==> config.mk <==
export PLATFORM = asap7
export DESIGN_NAME = instr_line_buffer
export DESIGN_NICKNAME = d
export VERILOG_FILES = /design/src/rtl/instr_line_buffer.sv
export SDC_FILE = /design/constraint.sdc
export NUM_CORES = 2
export LEC_CHECK = 0
export ABC_AREA = 1
export BUFFER_PORTS_ARGS = -buffer_cell BUFx2_ASAP7_75t_R
export CORE_ASPECT_RATIO = 1.4
export CORE_MARGIN = 1
export CORE_UTILIZATION = 60
export CORNER = TC
export CTS_CLUSTER_SIZE = 8
export DETAILED_ROUTE_END_ITERATION = 8
export PLACE_DENSITY = 0.82
export SYNTH_ARGS = -nofsm -noshare
export SYNTH_HDL_FRONTEND = slang
export SYNTH_SLANG_ARGS = --single-unit
export TNS_END_PERCENT = 1
==> constraint.sdc <==
# times in ps, capacitances in fF
create_clock -name clk -period 440 [get_ports clk]
set_clock_uncertainty 15 [all_clocks]
set_input_delay 22 -clock clk [delete_from_list [all_inputs] [get_ports clk]]
set_output_delay 22 -clock clk [all_outputs]
set_load 0.5 [all_outputs]
==> src/rtl/instr_line_buffer.sv <==
// -----------------------------------------------------------------------------
// instr_line_buffer
//
// Direct-mapped instruction line buffer that sits between fetch and the
// mem_ctrl host port. A hit returns the addressed 32-bit word in the same
// cycle. A miss stalls fetch while a 64-byte line is read from mem_ctrl and
// written into the array.
//
// Ports
//   clk, rst_n      clock; asynchronous active-low reset
//   addr            fetch byte address (addr[1:0] ignored)
//   en              fetch request valid
//   inv             invalidate all lines (single-cycle pulse)
//   data_out        instruction word at addr (0 unless hit)
//   done            data_out valid this cycle
//   stall           miss in progress; fetch holds addr
//   DataIn_host     line data from mem_ctrl
//   rd_valid_host   DataIn_host valid this cycle
//   tx_done_host    mem_ctrl transaction complete
//   DataOut_host    write data to mem_ctrl (always 0, read-only client)
//   AddrOut_host    line-aligned request address
//   op_host         00 idle, 01 read
//   hit_cnt         saturating count of hit cycles
//   miss_cnt        saturating count of line fills started
// -----------------------------------------------------------------------------
module instr_line_buffer #(
    parameter int unsigned NUM_LINES = 4,
    parameter int unsigned CNT_W     = 32
) (
    input  logic             clk,
    input  logic             rst_n,
    input  logic [31:0]      addr,
    input  logic             en,
    input  logic             inv,
    output logic [31:0]      data_out,
    output logic             done,
    output logic             stall,
    input  logic [511:0]     DataIn_host,
    input  logic             rd_valid_host,
    input  logic             tx_done_host,
    output logic [511:0]     DataOut_host,
    output logic [31:0]      AddrOut_host,
    output logic [1:0]       op_host,
    output logic [CNT_W-1:0] hit_cnt,
    output logic [CNT_W-1:0] miss_cnt
);

    localparam int unsigned IDX_W = $clog2(NUM_LINES);
    localparam int unsigned TAG_W = 26 - IDX_W;

    typedef enum logic [1:0] {
        S_IDLE,
        S_REQ,
        S_DRAIN,
        S_FILL
    } state_e;

    // Control state
    state_e               state_q, state_d;
    logic [1:0]           op_q, op_d;
    logic [25:0]          miss_line_q, miss_line_d;   // miss address bits [31:6]
    logic [NUM_LINES-1:0] valid_q, valid_d;
    logic [CNT_W-1:0]     hit_cnt_q, hit_cnt_d;
    logic [CNT_W-1:0]     miss_cnt_q, miss_cnt_d;

    // Line storage (no reset needed: guarded by valid_q)
    logic [TAG_W-1:0]     tag_q  [NUM_LINES];
    logic [511:0]         line_q [NUM_LINES];

    // Address decomposition
    logic [3:0]           offset;
    logic [IDX_W-1:0]     idx;
    logic [TAG_W-1:0]     tag;
    logic [IDX_W-1:0]     miss_idx;
    logic [TAG_W-1:0]     miss_tag;
    logic                 unused_addr_lsb;

    assign offset          = addr[5:2];
    assign idx             = addr[6 +: IDX_W];
    assign tag             = addr[31 -: TAG_W];
    assign miss_idx        = miss_line_q[0 +: IDX_W];
    assign miss_tag        = miss_line_q[25 -: TAG_W];
    assign unused_addr_lsb = ^addr[1:0];

    // Lookup
    logic hit;
    logic miss;
    logic fill_wr;

    assign hit     = (state_q == S_IDLE) && en && valid_q[idx] && (tag_q[idx] == tag);
    assign miss    = (state_q == S_IDLE) && en && !hit;
    assign fill_wr = (state_q == S_REQ) && rd_valid_host;

    assign data_out     = hit ? line_q[idx][{offset, 5'b00000} +: 32] : '0;
    assign done         = hit;
    // Raised combinationally on the detecting cycle so fetch holds addr at once.
    assign stall        = (state_q != S_IDLE) || miss;
    assign DataOut_host = '0;
    assign AddrOut_host = {miss_line_q, 6'b000000};
    assign op_host      = op_q;
    assign hit_cnt      = hit_cnt_q;
    assign miss_cnt     = miss_cnt_q;

    // Next-state logic
    always_comb begin
        state_d     = state_q;
        op_d        = op_q;
        miss_line_d = miss_line_q;
        hit_cnt_d   = hit_cnt_q;
        miss_cnt_d  = miss_cnt_q;
        // inv clears everything; a same-cycle fill write re-sets its own line below.
        valid_d     = inv ? '0 : valid_q;

        if (hit && (hit_cnt_q != '1)) begin
            hit_cnt_d = hit_cnt_q + CNT_W'(1);
        end

        case (state_q)
            S_IDLE: begin
                if (miss) begin
                    miss_line_d = addr[31:6];
                    state_d     = S_REQ;
                    op_d        = 2'b01;
                    if (miss_cnt_q != '1) begin
                        miss_cnt_d = miss_cnt_q + CNT_W'(1);
                    end
                end
            end
            S_REQ: begin
                if (rd_valid_host) begin
                    valid_d[miss_idx] = 1'b1;
                    if (tx_done_host) begin
                        state_d = S_FILL;
                        op_d    = 2'b00;
                    end else begin
                        state_d = S_DRAIN;
                    end
                end
            end
            S_DRAIN: begin
                if (tx_done_host) begin
                    state_d = S_FILL;
                    op_d    = 2'b00;
                end
            end
            S_FILL: begin
                state_d = S_IDLE;
            end
            default: begin
                state_d = S_IDLE;
                op_d    = 2'b00;
            end
        endcase
    end

    // FSM and registered outputs
    always_ff @(posedge clk or negedge rst_n) begin
        if (!rst_n) begin
            state_q     <= S_IDLE;
            op_q        <= 2'b00;
            miss_line_q <= '0;
            valid_q     <= '0;
            hit_cnt_q   <= '0;
            miss_cnt_q  <= '0;
        end else begin
            state_q     <= state_d;
            op_q        <= op_d;
            miss_line_q <= miss_line_d;
            valid_q     <= valid_d;
            hit_cnt_q   <= hit_cnt_d;
            miss_cnt_q  <= miss_cnt_d;
        end
    end

    // Line array write
    always_ff @(posedge clk) begin
        if (fill_wr) begin
            line_q[miss_idx] <= DataIn_host;
            tag_q[miss_idx]  <= miss_tag;
        end
    end

endmodule

* After elaboration in Yosys (flattened, before gate mapping)
Memory sizes are Yosys's and may differ from the RTL's. Index checks and enable logic that the tools add are counted.
Cells by class: divide/modulo/power cells 0, add/sub/neg operators 2, shift-type cells 1, reduce and logical (&&, ||, !) cells 16, bitwise operators 1, multiply operators 0, $lt $le $gt $ge 3, multiplexer cells 18, equal/unequal tests 9
Operators with widths (number):
- $shiftx 512x10->32 | 1
- $add 32x1->32 const B | 2
- $ne 32x32->1 const B | 2
- $mux 32 | 1
- $eq 24x24->1 | 1
- $mux 4 | 3
- $mux 2 | 5
- $reduce_and 3->1 | 3
- $pmux 2 s4 | 1
- $logic_and 1x1->1 | 7
- $lt 2x3->1 const B | 2
- $ne 2x2->1 const B | 3
- $pmux 2 s3 | 1
- $mux 1 | 5
- $eq 2x2->1 const B | 2
- $or 4x4->4 | 1
- $reduce_bool 3->1 | 1
- $bmux 1 s2 | 1
- $demux 1 s2 | 1
- $eq 2x1->1 const B | 1
- $ge 2x1->1 const B | 1
- $logic_not 2->1 | 1
- $reduce_and 2->1 | 1
- $reduce_bool 2->1 | 1
- other kinds (2) | 2
Storage, ports and cells: logic and storage cells 58, memory bits (writable) 2144, output and inout port bits 644, ROM bits 0, bits of input ports 550, flip-flop bits (word level) 98, memories kept 2, latch bits 0
Memory list:
- line_q | depth 4, width 512, rd ports 1, clocked after memory_dff 0, write ports 1, RTL line 68 | logic [511:0] line_q [NUM_LINES];
- tag_q | depth 4, width 24, rd ports 1, clocked after memory_dff 0, write ports 1, RTL line 67 | logic [TAG_W-1:0] tag_q [NUM_LINES];

* Longest topological paths before layout
word-level depth 8, gate-level depth with buffers 18, gate-level depth less buffers 14

* Worst setup path after synthesis
OpenSTA, ideal clock, no wires.
path type reg2reg, start point register miss_cnt_q[0] (netlist: miss_cnt[0]), end point register miss_cnt_q[5] (netlist: miss_cnt[5]), clock period less this slack 407.6 ps, cell stages (with the launch flop) 13, required time 402.1 ps, setup time 22.9 ps, path buffers 2, setup slack 32.4 ps, arrival 369.7 ps, cells stage by stage DFFASRHQNx1 -> NOR2x1 -> NAND2x1 -> NOR2x1 -> AND2x4 -> NAND3x1 -> NOR2x1 -> NAND2x1 -> OR3x1 -> BUFx3 -> BUFx3 -> NAND3x1 -> NAND2x1
On the way: longest elaborated chain between the ends 2, elaborated cells between the ends (all ways) 3, classes of those cells add/sub: 1; eq/ne: 1; reduce/logical: 1
RTL lines:
- from (decl) | RTL line 64 | logic [CNT_W-1:0] miss_cnt_q, miss_cnt_d;
- from (signal assigned) | RTL line 171 | miss_cnt_q <= miss_cnt_d;
- branches (longest 2 deep; another with $add 32x1->32)
Parallel ways; which one is timed is not known. A chain may end at the register's enable or synchronous reset.

* Worst setup path in the final report
start point memory tag_q[1][11] in the netlist's numbering, end point output port data_out[1]
On the way: longest elaborated chain between the ends 4
RTL lines:
- from (decl) | RTL line 67
- $mem_v2 4x24
- $eq 24x24->1 | RTL line 90 | assign hit = (state_q == S_IDLE) && en && valid_q[idx] && (tag_q[idx] == tag);
- $logic_and 1x1->1 | RTL line 90
- $mux 32 | RTL line 94 | assign data_out = hit ? line_q[idx][{offset, 5'b00000} +: 32] : '0;
- to (decl) | RTL line 35 | output logic [31:0] data_out,
Every way passes these cells.

==> results.yml <==
power_and_ir_drop:
  cellPowerDensity_nw_per_um2: 17500
  swShare_pct: 29.6
  p_seq_share_pct: 39.8
  leakage_nw: 1740
  combPwrFrac_pct: 31.7
  peakVddDrop_uv: 9350
  intPower_w: 0.0252
  clock_power_share_pct: 28.4
  p_sw_w: 0.0106
min_path:
  hold_class: "in -> reg"
place:
  dp_hpwl_microns: 29700
  port_buffers: 672
  placed_area_sq_um: 1590
  gp_congestion: 0.640
synth:
  synth_ff_type: "DFFHQNx1"
  ys_types: 39
  ys_async_sr_fraction_pct: 4.33
  ys.warnings.count: 1
  yosysSeqAreaShare_pct: 42.6
  yosysMostFrequentCell: "AO21x1"
  syn-cell-area_sq_um: 1550
  ys_ff_latch: 2241
  synth_top_area_share_pct: 40.2
  syn-mean-instance-area_sq_um: 0.126
  synth_area_leaders: "DFFHQNx1 40%, AO21x1 24%, NOR2x1 13%"
  synth_top_area_cell: "DFFHQNx1"
  synthCells: 12400
  synthTopCellsByCount: "4,252 x AO21x1, 2,376 x NOR2x1, 2,144 x DFFHQNx1"
sta:
  fin_crit_sh_pct: 122
  worst_slew_pin_slew_ps: 302
  setup_ws_ps: -95.5
  fmax_mhz: 1870
  min_period_ps: 535
  rsz0062_at_grt: "true"
  setup_viol: 85
  setup_tns_ps: -3205
  hold_violations: 0
  slew_headroom_pct: 5.49
  slew_viol_final: 0
grt:
  grtUsagem2_pct: 39.4
  grt_pass1_wl_microns: 72800
  grt_max_degree: 130
  grt_overflow: 0
  use_m3_pct: 43.4
  grt_pass1_vias: 123000
  gr-usage-m4_pct: 8.64
  track_usage_pct: 20.7
  busiest_layer: "M3"
clock_tree:
  cts_root_buf: "BUFx16f"
  cts_max_level: 5
  clkTransAtPathRegs_ps: 12
  clock_latency_ps: 130
  cts_buffers: 322
  clk_path_buf_depth: 4
  cts_tree: "done"
  cts_num_sinks: 2241
finish:
  drive_above_1_share_pct: 34.0
  antenna_cells: 0
  syn2layout_area_growth_pct: 31.4
  fillers: 8196
  nets: 17600
  design_area_sq_um: 2040
  register_area_sq_um: 662
  multi_input_area_sq_um: 768
routing:
  wl_per_cell_microns: 3.25
  avgViaCountPerCell: 8.27
  wirelength_microns: 57300
  vias: 146000
  firstDrtPassIters: 5
  drtIter0Drc: 3722
  ant_nets: 0
  drc_errors: 0
setup_path:
  cp_max_fo: 7
  path_class: "reg -> out"
  required_ps: 403
  worstPathArrival_ps: 498
  slowest_delay_ps: 56
  cp-end-kind: "primary output"
  crit_chain: "INVx1 > NAND2x1 > INVx1 > NOR2x1 > OAI21x1 > AND2x2 > NAND3x1 > NOR2x1 > NAND2x1 > NOR2x2 > BUFx3 > BUFx6f > NAND3x1 > NOR2x1 > BUFx3"
  cpMostUsedCell: "NOR2x1"
  slowest_stage: "DFFHQNx1"
  start_kind: "register"
floorplanning:
  start_util_pct: 60.4
  ios: 1194
  die_area_sq_um: 2800
  die_y_microns: 62.2
  core_sq_um: 2570
  dieWidth_microns: 45.0
  rows: 222
status:
  status: "finished, violations left"
  violations: "negative setup slack"
job:
  cap_violations: 0
-- layout make-up --
class	count	share of cell area, %
Inverter	291	0.671
Multi-Input combinational cell	8327	37.6
Clock buffer	345	6.88
Tie cell	616	1.32
Timing Repair Buffer	5232	20.1
Tap cell	556	0.794
Sequential cell	2241	32.4
Clock inverter	16	0.224
-- power by group through the flow --
stage                     sequential (W)  combinational, W  clock [W]
after detailed placement          0.0141           0.00906          0
final                             0.0143            0.0114     0.0102
after global routing              0.0144            0.0116     0.0103
after global placement            0.0140           0.00891          0
after CTS                         0.0140            0.0102    0.00998
after floorplan                   0.0139           0.00809          0
-- routing by layer --
layer / routed length, microns / share of wire [%] / up-vias
M7: 229 / 0.40 / -
M6: 96 / 0.17 / 51
M5: 4910 / 8.6 / 115
M4: 10000 / 17 / 3290
M3: 28500 / 50 / 18500
M2: 13600 / 24 / 74200
M1: - / - / 49500
-- sequential cells by signal (all words and copies together) (netlist names) --
| name | count |
|---|---|
| miss_cnt | 32 |
| state_q | 2 |
| tag_q | 96 |
| valid_q | 4 |
| miss_line_q | 26 |
| hit_cnt | 32 |
| line_q | 2048 |
| op_host | 1 |
-- worst max-delay path, delay by kind of cell (launching register included) --
kind,cells,cell delay [ps]
compound gates,1,17
buf+inv,5,106
flops,1,56
simple gates,9,180
-- worst paths after layout --
path	start	endpoint	slack [ps]	cells past startpoint
worst max-delay path	tag_q[1][11]	data_out[1]	-95	15
worst min-delay path	DataIn_host[34]	line_q[1][34]	4	7
min in group asynchronous	rst_n	miss_line_q[7]	16	9
worst min register to register	miss_line_q[24]	miss_line_q[24]	42	1
worst max register to register	state_q[0]	line_q[2][385]	-17	8
max in group asynchronous	rst_n	miss_line_q[11]	314	10
-- placed cells by master, fill, tap and decap left out, types with 278 or more instances in the layout --
master    count
NAND2x1     364
BUFx24      312
BUFx2      4756
TIELOx1     519
NOR2x1     2372
INVx1       278
AOI21x1     278
DFFHQNx1   2144
OAI21x1     401
AO21x1     4252
-- cells by family after synthesis --
kind of cell | synth area share, %
DFF | 42.6
and+or+nand+nor | 19.0
xor gates and xnor gates | 0.619
AOI/OAI and AO/OA | 29.7
buffers and inverters | 8.12
other | 0.00563
-- through the flow --
step / setup WS, ps / hold WS (ps) / power, W / std cells / utilization, %
floorplan: 32.4 / -14.2 / 0.0220 / 13000 / -
global placement: -24.2 / 36.2 / 0.0229 / 13200 / 61.9
detailed placement: -23.8 / 36.8 / 0.0232 / 13200 / 61.9
CTS: -94.5 / -111 / 0.0342 / 16200 / 75.4
global route: -106 / -0.267 / 0.0363 / 17600 / 79.3
finish: -95.5 / 4.04 / 0.0358 / 17600 / 79.3
-- what timing repair did --
action	CTS	global route
hold buffers	2708	1386
pin swaps	19	4
resized for setup	40	11
hold endpoints to repair	2222	889
setup buffers	5	7
setup endpoints to repair	34	103
cloned	0	1
(Power assumes the default switching activity.)
